--- src/rtl/toggle_gen.sv ---
// rtl/toggle_gen.sv - D/enable stimulus generator for exercising a D flip-flop with enable
//
// Two-state (IDLE/RUN) generator. A start with both periods nonzero latches
// the configuration and enters RUN. In RUN, o_d toggles every latched d
// period and o_enable every latched en period. A nonzero burst length ends
// the run on the edge producing that many o_d toggles.
//
// Parameters:
//   CNT_W         width of period, burst and toggle counters
//   CHK_W         width of the checker error counter
// Ports:
//   i_clk         clock, all state changes on the rising edge
//   i_rst         synchronous active-high reset
//   i_start       start request (ignored while running)
//   i_stop        stop request (ignored while idle, wins over i_start)
//   i_d_period    cycles between o_d toggles
//   i_en_period   cycles between o_enable toggles
//   i_burst_len   o_d toggles per run, 0 = unlimited
//   o_d           generated data stimulus
//   o_enable      generated enable stimulus
//   o_busy        high while in RUN
//   o_cfg_err     one-cycle pulse on a start rejected for a zero period
//   o_toggle_cnt  o_d toggles in the current/last run, saturating
// Optional checker, built when TOGGLE_GEN_CHECK_EN is defined:
//   i_q           output of the flip-flop under test
//   o_mismatch    sticky mismatch flag, cleared by reset or accepted start
//   o_err_cnt     count of mismatching RUN cycles, saturating

module toggle_gen #(
   parameter int CNT_W = 16,
   parameter int CHK_W = 8
) (
   input  logic             i_clk,
   input  logic             i_rst,
   input  logic             i_start,
   input  logic             i_stop,
   input  logic [CNT_W-1:0] i_d_period,
   input  logic [CNT_W-1:0] i_en_period,
   input  logic [CNT_W-1:0] i_burst_len,
   output logic             o_d,
   output logic             o_enable,
   output logic             o_busy,
   output logic             o_cfg_err,
   output logic [CNT_W-1:0] o_toggle_cnt
`ifdef TOGGLE_GEN_CHECK_EN
   ,
   input  logic             i_q,
   output logic             o_mismatch,
   output logic [CHK_W-1:0] o_err_cnt
`endif
);

   typedef enum logic {S_IDLE, S_RUN} state_t;

   localparam logic [CNT_W-1:0] CNT_ONE = {{(CNT_W-1){1'b0}}, 1'b1};
   localparam logic [CNT_W-1:0] CNT_MAX = {CNT_W{1'b1}};

   state_t           state;
   logic [CNT_W-1:0] d_per;
   logic [CNT_W-1:0] en_per;
   logic [CNT_W-1:0] burst;
   logic [CNT_W-1:0] d_ph;
   logic [CNT_W-1:0] en_ph;

   logic             start_ok;
   logic             d_hit;
   logic             en_hit;
   logic             burst_done;
   logic [CNT_W-1:0] cnt_next;

   assign start_ok = (state == S_IDLE) && i_start &&
                     (i_d_period != '0) && (i_en_period != '0);

   // Phase counters run 0..period-1; the toggle lands on the edge that
   // would take them to period, so period 1 toggles every cycle.
   assign d_hit  = (d_ph == d_per - CNT_ONE);
   assign en_hit = (en_ph == en_per - CNT_ONE);

   assign cnt_next   = (o_toggle_cnt == CNT_MAX) ? CNT_MAX : o_toggle_cnt + CNT_ONE;
   // The toggle about to happen is number burst when the count is burst-1.
   assign burst_done = (burst != '0) && (o_toggle_cnt == burst - CNT_ONE);

   always_ff @(posedge i_clk) begin
      if (i_rst) begin
         state        <= S_IDLE;
         o_d          <= 1'b0;
         o_enable     <= 1'b0;
         o_busy       <= 1'b0;
         o_cfg_err    <= 1'b0;
         o_toggle_cnt <= '0;
         d_per        <= '0;
         en_per       <= '0;
         burst        <= '0;
         d_ph         <= '0;
         en_ph        <= '0;
      end else begin
         o_cfg_err <= 1'b0;
         case (state)
            S_IDLE: begin
               // Also returns o_d/o_enable to 0 one cycle after a burst ends.
               o_d      <= 1'b0;
               o_enable <= 1'b0;
               if (start_ok) begin
                  d_per        <= i_d_period;
                  en_per       <= i_en_period;
                  burst        <= i_burst_len;
                  d_ph         <= '0;
                  en_ph        <= '0;
                  o_toggle_cnt <= '0;
                  o_busy       <= 1'b1;
                  state        <= S_RUN;
               end else if (i_start) begin
                  o_cfg_err <= 1'b1;
               end
            end
            S_RUN: begin
               if (i_stop) begin
                  o_d      <= 1'b0;
                  o_enable <= 1'b0;
                  o_busy   <= 1'b0;
                  state    <= S_IDLE;
               end else begin
                  if (d_hit) begin
                     d_ph         <= '0;
                     o_d          <= ~o_d;
                     o_toggle_cnt <= cnt_next;
                     if (burst_done) begin
                        o_busy <= 1'b0;
                        state  <= S_IDLE;
                     end
                  end else begin
                     d_ph <= d_ph + CNT_ONE;
                  end
                  if (en_hit) begin
                     en_ph    <= '0;
                     o_enable <= ~o_enable;
                  end else begin
                     en_ph <= en_ph + CNT_ONE;
                  end
               end
            end
            default: begin
               state <= S_IDLE;
            end
         endcase
      end
   end

`ifdef TOGGLE_GEN_CHECK_EN
   localparam logic [CHK_W-1:0] CHK_ONE = {{(CHK_W-1){1'b0}}, 1'b1};
   localparam logic [CHK_W-1:0] CHK_MAX = {CHK_W{1'b1}};

   // Shadow of the flip-flop under test: same update rule it should follow.
   logic model_q;

   always_ff @(posedge i_clk) begin
      if (i_rst || start_ok) begin
         model_q    <= 1'b0;
         o_mismatch <= 1'b0;
         o_err_cnt  <= '0;
      end else begin
         if (o_enable) begin
            model_q <= o_d;
         end
         if ((state == S_RUN) && (i_q != model_q)) begin
            o_mismatch <= 1'b1;
            if (o_err_cnt != CHK_MAX) begin
               o_err_cnt <= o_err_cnt + CHK_ONE;
            end
         end
      end
   end
`endif

endmodule
--- config.mk ---
export PLATFORM = asap7
export DESIGN_NAME = toggle_gen
export DESIGN_NICKNAME = d
export VERILOG_FILES = /design/src/rtl/toggle_gen.sv
export SDC_FILE = /design/constraint.sdc
export NUM_CORES = 1
export LEC_CHECK = 0
export BUFFER_PORTS_ARGS = -buffer_cell BUFx2_ASAP7_75t_R
export CAP_MARGIN = 5
export CORE_ASPECT_RATIO = 1.5
export CORE_MARGIN = 0.75
export CORE_UTILIZATION = 45
export CORNER = BC
export DETAILED_ROUTE_END_ITERATION = 10
export GPL_TIMING_DRIVEN = 0
export HOLD_SLACK_MARGIN = 10.0
export PLACE_DENSITY = 0.69
export SLEW_MARGIN = 20
export SYNTH_ARGS = -nofsm -noshare
export SYNTH_HDL_FRONTEND = slang
export SYNTH_SLANG_ARGS = --single-unit
export TNS_END_PERCENT = 100
--- constraint.sdc ---
# times in ps, capacitances in fF
create_clock -name i_clk -period 690 [get_ports i_clk]
set_input_delay 207 -clock i_clk [delete_from_list [all_inputs] [get_ports i_clk]]
set_output_delay 207 -clock i_clk [all_outputs]
set_load 3 [all_outputs]
==> results.md, run 1 <==
- M3 GRT Util: 23.11%
- Final period util: 53.14%
- TritonCTS Buffers: 9
- Routed WL per cell: 2.160 um
- HP Class: flop to flop
- Post-synth top area share: 30.60%
- Most frequent cell after synthesis: DFFHQNx1
- RSZ-0062 raised after global routing: false
- Root Driver: BUFx4
- Final nets: 895
- Cell Area, Placed: 105.2 sq um
- Fmax: 2.727 GHz
- Sequential share of the synthesized area: 30.60%
- CTS max path bufs: 2
- Row Count: 66
- Netlist cell types: 37
- Slew Limit Fails: 0
- Worst Skew: 3.737 ps
- Mapped cell area: 96.24 sq um
- PD cells: 4918 nW/um^2
- I/O pin count: 72
- Initial Util: 45.26%
- Largest net degree at the start of global routing: 17
- Syn Area/Cell: 0.1263 sq um
- Drt first pass iters: 4
- CTS Sinks: 101
- Skew-Pair Late Insertion Delay: 51 ps
- Reg clk slew, reported paths: 23 ps
- Setup Buffers After CTS: 0
- Placeable Area: 212.7 sq um
- GRT M2 Usage: 19.73%
- ANT nets after route: 0
- Crit path launch type: input pin
- Grt peak-use layer: M3
- Mapped Cells: 762
- Worst-margin pin slew: 54.48 ps
- Number of H-tree levels: 3
- Chip height: 19.41 um
- Req. time, crit path: 733 ps
- Peak VDD IR: 1538 uV
- Post-DP HPWL: 1651 um
- Vias per cell: 7.463
- Min Tclk post-route: 366.7 ps
- Pleak: 69.70 nW
- Vias in the first global route: 6880
- Global-route total usage across every layer: 9.950%
- Max cap viols: 0
- CTS tree: done
- Count of state elements after synthesis: 101
- Residual DRC: 0
- Warnings from Yosys: 1
- Port bufs: 70
- Power, Total: 0.0005279 W
- Final setup vio count: 0
- Hold_buf cts: 0
- M4 Usage GRT: 1.621%
- GP Congestion: 0.5888
- Non-Filler Cell Area, Final: 107.4 sq um
- Mapped Nets: 814
- Crit. End Element: flop
- Hold Vio Cnt, Final: 0
- Fillers: 1135
- Iter 0 DRT Violations: 117
- Top cells by area, synth: DFFHQNx1 31%, OA211x2 7.8%, NAND2x1 5.4%
- Worst setup path category: input pin to flop
- Drt total wl: 2117 um
- Post-CTS sizing: 0
- Setup TNS: 0 ps
- Relative slew slack: 82.98%
- CP arrival: 410 ps
- First-pass GRT wire length: 3294 um
- Die ar.: 260.9 sq um
- Most instantiated cells after synthesis: 101 x DFFHQNx1, 71 x INVx1, 64 x OA211x2
- Most used flip-flop cell after synthesis: DFFHQNx1
- Via count: 7314
- Largest area contributor in the netlist: DFFHQNx1
- # diodes: 0
- DP Cell Count: 964
- Async S/R FF share, synth: 0%
- Synth-to-Final Area Change: 11.54%
- GRT Residual Overflow: 0
- Fraction of layout cells with a size suffix above 1: 39.15%
- Status: finished, final reports clean
- Die width: 13.44 um
- Finished Layout Cells: 980
- CP max FO: 10
## cell type report
cell class | count | area (sq um) | share of cell area [%]
timing repair buffer | 70 | 5.103 | 4.753
buffer | 50 | 3.878 | 3.613
sequential | 101 | 29.45 | 27.43
clock buffer | 13 | 1.895 | 1.766
multi-input combinational | 540 | 59.81 | 55.71
clock inverter | 3 | 0.2624 | 0.2445
inverter | 71 | 3.106 | 2.893
tap | 132 | 3.849 | 3.585
## cells by family (layout without fill, tap and decap cells)
group | after synthesis | count (layout) | share of synthesized area [%]
AO/OA/AOI/OAI | 182 | 182 | 21.19
XOR/XNOR | 60 | 60 | 9.998
buffers and inverters | 121 | 207 | 7.256
flip-flops | 101 | 101 | 30.60
AND/OR/NAND/NOR | 298 | 298 | 30.95
## power breakdown
| part | total [W] | switching [W] | internal [W] |
|---|---|---|---|
| sequential | 0.000243 | 0.0000128 | 0.000230 |
| combinational | 0.000131 | 0.0000623 | 0.0000685 |
| clock | 0.000154 | 0.0000791 | 0.0000748 |
| total | 0.000528 | 0.000154 | 0.000374 |
## per-stage QoR
step	hold WS, ps	utilization [%]	worst slack, ps
6_report	41.07	50.48	323.3
5_1_grt	41.54	50.48	317.9
2_1_floorplan	38.56	-	299.0
3_5_place_dp	40.41	49.47	264.4
4_1_cts	40.99	50.48	323.8
3_3_place_gp	40.07	49.47	264.5
## layout by cell type, fill, tap and decap left out, drive strengths merged
master / count
AND2: 24
AND3: 30
AND4: 19
AND5: 14
AO21: 55
AO22: 2
AO221: 3
AO222: 1
AO32: 7
AO33: 2
AOI21: 5
AOI211: 5
AOI22: 3
BUF: 133
DFFHQN: 101
INV: 74
NAND2: 59
NAND3: 13
NOR2: 23
NOR3: 10
OA21: 8
OA211: 64
OA22: 2
OAI21: 23
OAI22: 2
OR2: 20
OR3: 33
OR4: 39
OR5: 14
XNOR2: 31
XOR2: 29
## sequential cells by signal, indices dropped and copies added, names as in the netlist
name / count
burst: 16
o_enable: 1
o_d: 1
en_ph: 16
en_per: 16
o_cfg_err: 1
state: 1
d_per: 16
o_busy: 1
o_toggle_cnt: 16
d_ph: 16
## critical path, cell delays in order
cell,delay [ps]
BUFx2,13
OR4x1,28
NOR2x1,14
AO221x1,23
BUFx2,21
AND2x2,28
AO22x2,30
BUFx6f,19
OA22x2,19
## final timing paths
kind | startpoint | to | slack [ps] | cells past startpoint
worst min register to register | en_ph[15] | en_ph[15] | 41 | 1
worst max-delay path | i_en_period[6] | o_toggle_cnt[14] | 323 | 9
worst min-delay path | en_ph[15] | en_ph[15] | 41 | 1
worst max register to register | d_per[0] | o_toggle_cnt[8] | 376 | 9
## metal layers
| metal | share of wire [%] | routed length (um) |
|---|---|---|
| M2 | 35 | 747 |
| M3 | 56 | 1185 |
| M4 | 5.1 | 108 |
| M5 | 3.5 | 75 |
| M6 | 0 | 0 |
| M7 | 0 | 0 |
(Power assumes the default switching activity.)
==> run 2, diff against run 1 <==
ABC_AREA = 1   (was default)
clock period = 340 ps   (was 690 ps; I/O delays follow)
==> run 2 against run 1 <==
Total power rose by 120%. Cell count is 16% higher. Wire length grew 5.3%. Combinational power rose to 3.0 times the previous value. Utilization shrank 0.27 points. First-iteration DRC count down 30%. Global-route usage shrank 0.47 points. Sequential power grew 100%. Final area grew 13%. Worst setup slack got worse by 280 ps. Critical path type unchanged. Critical endpoint is now d_ph[8]. Largest cell class unchanged.
==> results.md, run 2 <==
- Area taken by multi-input logic gates: 72.67 sq um (was 59.81 sq um)
- Min Tclk post-route: 300.0 ps
- Die width: 14.27 um (was 13.44 um)
- Netlist cell types: 36 (was 37)
- Reg clk slew, reported paths: 22 ps (was 23 ps)
- Hold Path Cell Cnt: 3 (was 1)
- Final period util: 88.25%
- Grt peak-use layer: M3 (unchanged)
- Storage cell area: 29.45 sq um (unchanged)
- R2R Setup Slk: 49 ps (was 376 ps)
- Crit. End Element: flop (unchanged)
- Root Driver: BUFx4 (unchanged)
- Slew Limit Fails: 0 (unchanged)
- Chip height: 20.65 um (was 19.41 um)
- Worst setup path category: input pin to flop (unchanged)
- Drt total wl: 2230 um (was 2117 um)
- GP Congestion: 0.5762 (was 0.5888)
- PD cells: 9499 nW/um^2 (was 4918 nW/um^2)
- ANT nets after route: 0 (unchanged)
- Hold Vio Cnt, Final: 0 (unchanged)
- DP Cell Count: 1118 (was 964)
- Vias per cell: 6.665 (was 7.463)
- Mapped cell area: 110.0 sq um (was 96.24 sq um)
- Sequential share of the synthesized area: 26.77% (was 30.60%)
- Worst r2r src: d_per[1] (was d_per[0])
- Final nets: 1041 (was 895)
- HP Class: flop to flop (unchanged)
- # diodes: 0 (unchanged)
- Synth-to-Final Area Change: 9.913% (was 11.54%)
- TritonCTS Buffers: 9 (unchanged)
- RSZ-0062 raised after global routing: false (unchanged)
- Via count: 7552 (was 7314)
- Setup Buffers After CTS: 0 (unchanged)
- Warnings from Yosys: 1 (unchanged)
- Async S/R FF share, synth: 0% (unchanged)
- I/O pin count: 72 (unchanged)
- Post-synth top area share: 26.77% (was 30.60%)
- Worst R2R Path Depth: 12 (was 9)
- Iter 0 DRT Violations: 82 (was 117)
- Post-DP HPWL: 1792 um (was 1651 um)
- Placeable Area: 240.9 sq um (was 212.7 sq um)
- Global-route total usage across every layer: 9.476% (was 9.950%)
- Skew-Pair Late Insertion Delay: 52 ps (was 51 ps)
- Mapped Cells: 907 (was 762)
- Drt first pass iters: 4 (unchanged)
- Worst Skew: 4.639 ps (was 3.737 ps)
- Reg2reg end: o_toggle_cnt[13] (was o_toggle_cnt[8])
- Worst Min Path Start: o_busy (was en_ph[15])
- Count of state elements after synthesis: 101 (unchanged)
- Number of H-tree levels: 3 (unchanged)
- Req. time, crit path: 381 ps (was 733 ps)
- Cell Area, Placed: 119.3 sq um (was 105.2 sq um)
- GRT M2 Usage: 19.50% (was 19.73%)
- Power, Total: 0.001149 W (was 0.0005279 W)
- Fillers: 1317 (was 1135)
- Port bufs: 71 (was 70)
- Setup TNS: 0 ps (unchanged)
- Syn Area/Cell: 0.1213 sq um (was 0.1263 sq um)
- Most used flip-flop cell after synthesis: DFFHQNx1 (unchanged)
- Worst-margin pin slew: 70.74 ps (was 54.48 ps)
- M4 Usage GRT: 1.687% (was 1.621%)
- Relative slew slack: 77.89% (was 82.98%)
- CTS tree: done (unchanged)
- Non-Filler Cell Area, Final: 120.9 sq um (was 107.4 sq um)
- CP arrival: 341 ps (was 410 ps)
- Residual DRC: 0 (unchanged)
- Max cap viols: 0 (unchanged)
- Crit path launch type: input pin (unchanged)
- Pleak: 75.44 nW (was 69.70 nW)
- Row Count: 70 (was 66)
- Fraction of layout cells with a size suffix above 1: 32.53% (was 39.15%)
- Mapped Nets: 959 (was 814)
- Most frequent cells in the layout: 150 x NAND2x1, 107 x INVx1, 103 x BUFx2 (was 117 x BUFx2, 101 x DFFHQNx1, 71 x INVx1)
- Initial Util: 45.68% (was 45.26%)
- Final setup vio count: 0 (unchanged)
- Post-CTS sizing: 0 (unchanged)
- First-pass GRT wire length: 3556 um (was 3294 um)
- Vias in the first global route: 7392 (was 6880)
- Most instantiated cells after synthesis: 150 x NAND2x1, 107 x INVx1, 101 x DFFHQNx1 (was 101 x DFFHQNx1, 71 x INVx1, 64 x OA211x2)
- CTS max path bufs: 2 (unchanged)
- CTS Sinks: 101 (unchanged)
- Peak VDD IR: 2447 uV (was 1538 uV)
- GRT Residual Overflow: 0 (unchanged)
- Top cells by area, synth: DFFHQNx1 27%, NAND2x1 12%, AOI21x1 7.5% (was DFFHQNx1 31%, OA211x2 7.8%, NAND2x1 5.4%)
- Fmax: 3.333 GHz
- CP max FO: 10 (unchanged)
- WHS Endpoint: o_busy (was en_ph[15])
- Routed WL per cell: 1.968 um (was 2.160 um)
- Finished Layout Cells: 1133 (was 980)
- Hold_buf cts: 0 (unchanged)
- Largest area contributor in the netlist: DFFHQNx1 (unchanged)
- Die ar.: 294.6 sq um (was 260.9 sq um)
- M3 GRT Util: 21.77% (was 23.11%)
- Most frequent cell after synthesis: NAND2x1 (was DFFHQNx1)
- Status: finished, final reports clean (unchanged)
- Most common cell after layout, fill and taps aside: NAND2x1 (was BUFx2)
- Largest net degree at the start of global routing: 15 (was 17)
## run 2: worst max-delay path by stage
stage | cells past startpoint | to | from
6_report | 11 | d_ph[8] | i_en_period[15]
5_1_grt | 11 | d_ph[8] | i_en_period[15]
4_1_cts | 11 | d_ph[9] | i_en_period[15]
3_5_place_dp | 11 | d_ph[11] | i_en_period[15]
3_3_place_gp | 11 | d_ph[11] | i_en_period[15]
2_1_floorplan | 9 | d_ph[9] | i_d_period[7]
## run 2: cells by family (layout without fill, tap and decap cells)
| logic type | count (synthesis) | after routing | share of synthesized area [%] |
|---|---|---|---|
| flip-flops | 101 | 101 | 26.77 |
| buffers and inverters | 146 | 232 | 7.183 |
| XOR/XNOR | 61 | 61 | 8.905 |
| AND/OR/NAND/NOR | 351 | 351 | 32.75 |
| AO/OA/AOI/OAI | 248 | 248 | 24.40 |
## run 2: critical path: stages
cell	delay [ps]
BUFx2	12
OR4x1	28
NOR2x1	13
AOI21x1	19
NAND2x1	32
AND2x2	29
INVx1	15
BUFx2	27
AO21x1	22
BUFx6f	21
NOR2x2	9
## run 2: metal layers
layer	routed length, um	vias to the layer above
M7	0	-
M6	0	0
M5	58	0
M4	124	52
M3	1224	259
M2	822	4148
M1	-	3093
## run 2: where the power goes
part	internal, W	leakage (nW)	total (W)	switching [W]
Sequential	0.000471	16.5	0.000497	0.0000262
Combinational	0.000162	57.7	0.000389	0.000227
Clock	0.000112	1.26	0.000263	0.000151
## run 2: cell type report
class | instances | share of cell area [%]
Sequential cell | 101 | 24.35
Multi-Input combinational cell | 660 | 60.09
Tap cell | 140 | 3.376
Clock buffer | 15 | 1.362
Inverter | 110 | 4.136
Buffer | 36 | 2.399
Timing Repair Buffer | 71 | 4.280
## run 2: stage by stage
step | worst slack [ps] | hold slack [ps] | util (%)
floorplan | 35.77 | 43.15 | -
global placement | -10.71 | 46.69 | 49.52
detailed placement | -12.75 | 46.25 | 49.52
CTS | 46.02 | 46.87 | 50.21
global route | 38.23 | 48.92 | 50.21
finish | 39.96 | 47.42 | 50.21
==> run 3, diff against run 2 <==
RECOVER_POWER = 50   (was default)
==> run 3 against run 2 <==
Global-route usage is the same. Clock skew is essentially flat. Die area is the same. Critical endpoint is now o_toggle_cnt[13].
==> results.md, run 3 (same netlist as run 2, synthesis figures left out) <==
- Residual DRC: 0 (unchanged)
- Core Util, Final: 50.16% (was 50.21%)
- CTS max path bufs: 2 (unchanged)
- Final nets: 1041 (unchanged)
- Crit. End Element: flop (unchanged)
- Setup TNS: 0 ps (unchanged)
- Fillers: 1318 (was 1317)
- Drt first pass iters: 4 (unchanged)
- Fmax: 3.325 GHz (was 3.333 GHz)
- TritonCTS Buffers: 9 (unchanged)
- Hold_buf cts: 0 (unchanged)
- # diodes: 0 (unchanged)
- Relative slew slack: 78.04% (was 77.89%)
- Post-DP HPWL: 1792 um (unchanged)
- Non-Filler Cell Area, Final: 120.8 sq um (was 120.9 sq um)
- Largest net degree at the start of global routing: 15 (unchanged)
- Highest metal used: M5 (unchanged)
- First-pass GRT wire length: 3556 um (unchanged)
- Vias in the first global route: 7392 (unchanged)
- Via count: 7539 (was 7552)
- CTS Sinks: 101 (unchanged)
- Final setup vio count: 0 (unchanged)
- Routed WL per cell: 1.968 um (unchanged)
- Peak VDD IR: 2454 uV (was 2447 uV)
- Port bufs: 71 (unchanged)
- Final worst slack: 39.24 ps (was 39.96 ps)
- Slew Limit Fails: 0 (unchanged)
- Drt total wl: 2230 um (unchanged)
- Global-route total usage across every layer: 9.476% (unchanged)
- Req. time, crit path: 379 ps (was 381 ps)
- Worst-margin pin slew: 70.28 ps (was 70.74 ps)
- Initial Util: 45.68% (unchanged)
- Die width: 14.27 um (unchanged)
- CP arrival: 340 ps (was 341 ps)
- M3 wire length: 1225 um (was 1224 um)
- Chip height: 20.65 um (unchanged)
- Status: finished, final reports clean (unchanged)
- Skew-Pair Late Insertion Delay: 52 ps (about the same)
- Reg clk slew, reported paths: 22 ps (about the same)
- Worst Skew: 4.643 ps (was 4.639 ps)
- Min Tclk post-route: 300.8 ps (was 300.0 ps)
- Most common cell after layout, fill and taps aside: NAND2x1 (unchanged)
- Iter 0 DRT Violations: 84 (was 82)
- Pre-CTS setup slack: -12.75 ps (unchanged)
- PD cells: 9500 nW/um^2 (was 9499 nW/um^2)
- Vias per cell: 6.654 (was 6.665)
- Hold Vio Cnt, Final: 0 (unchanged)
- Die ar.: 294.6 sq um (unchanged)
- Crit path launch type: flop (was input pin)
- CTS tree: done (unchanged)
- WL M2: 826 um (was 822 um)
- GP Congestion: 0.5762 (unchanged)
- Cell Area, Placed: 119.3 sq um (unchanged)
- Fraction of layout cells with a size suffix above 1: 32.33% (was 32.53%)
- RSZ-0062 raised after global routing: false (unchanged)
- GRT Residual Overflow: 0 (unchanged)
- Placeable Area: 240.9 sq um (unchanged)
- Row Count: 70 (unchanged)
- CP max FO: 10 (unchanged)
- Final period util: 88.46% (was 88.25%)
- I/O pin count: 72 (unchanged)
- ANT nets after route: 0 (unchanged)
- Number of H-tree levels: 3 (unchanged)
- Most frequent cells in the layout: 151 x NAND2x1, 107 x INVx1, 103 x BUFx2 (was 150 x NAND2x1, 107 x INVx1, 103 x BUFx2)
- M4 wire len: 122 um (was 124 um)
- Pleak: 75.29 nW (was 75.44 nW)
- Synth-to-Final Area Change: 9.806% (was 9.913%)
- HP Class: flop to flop (unchanged)
- Final hold slack: 47.14 ps (was 47.42 ps)
- Post-CTS sizing: 0 (unchanged)
- Root Driver: BUFx4 (unchanged)
- Max cap viols: 0 (unchanged)
- Setup Buffers After CTS: 0 (unchanged)
- Worst setup path category: flop to flop (was input pin to flop)
## run 3: cell types whose count changed in the layout (fill, tap and decap cells not counted)
cell	before	now
NAND2x1	150	151
NAND2x2	7	6
NOR2x1	83	84
NOR2x2	19	18
## run 3: metrics by stage
stage	total power [W]	std cells
2_1_floorplan	0.0008515	907
3_3_place_gp	0.0009031	1118
4_1_cts	0.001153	1133
3_5_place_dp	0.0009046	1118
6_report	0.001148	1133
5_1_grt	0.001181	1133
## run 3: cell type report
type	count	area (sq um)	area share, %
buffer	36	2.901	2.402
clock buffer	15	1.648	1.364
inverter	110	5.001	4.140
multi-input combinational	660	72.55	60.05
sequential	101	29.45	24.38
tap	140	4.082	3.379
timing repair buffer	71	5.176	4.284
## run 3: final timing paths
check | startpoint | endpoint | slack [ps] | depth (start not counted)
max reg2reg | d_per[1] | o_toggle_cnt[13] | 39 | 12
min reg2reg | o_busy | o_busy | 47 | 3
min | o_busy | o_busy | 47 | 3
max | d_per[1] | o_toggle_cnt[13] | 39 | 12
## run 3: metal layers
layer | vias to the layer above | global-route usage, %
M7 | - | 0
M6 | 0 | 0
M5 | 0 | 2.507
M4 | 50 | 1.687
M3 | 262 | 21.77
M2 | 4134 | 19.50
M1 | 3093 | -
## run 3: power by group
part	switching (W)	internal, W	total [W]
registers	0.0000262	0.000471	0.000497
clock network	0.000152	0.000112	0.000263
logic	0.000225	0.000162	0.000387
## run 3: worst max-delay path: stages (launching register included)
cell	delay, ps
DFFHQNx1	55
NAND2x2	18
NOR2x1	20
NAND2x1	17
NOR2x1	16
NAND2x1	12
XOR2x2	26
NOR2x1	9
NAND2x1	20
OAI21x1	27
BUFx3	31
AO21x1	20
AOI21x1	9
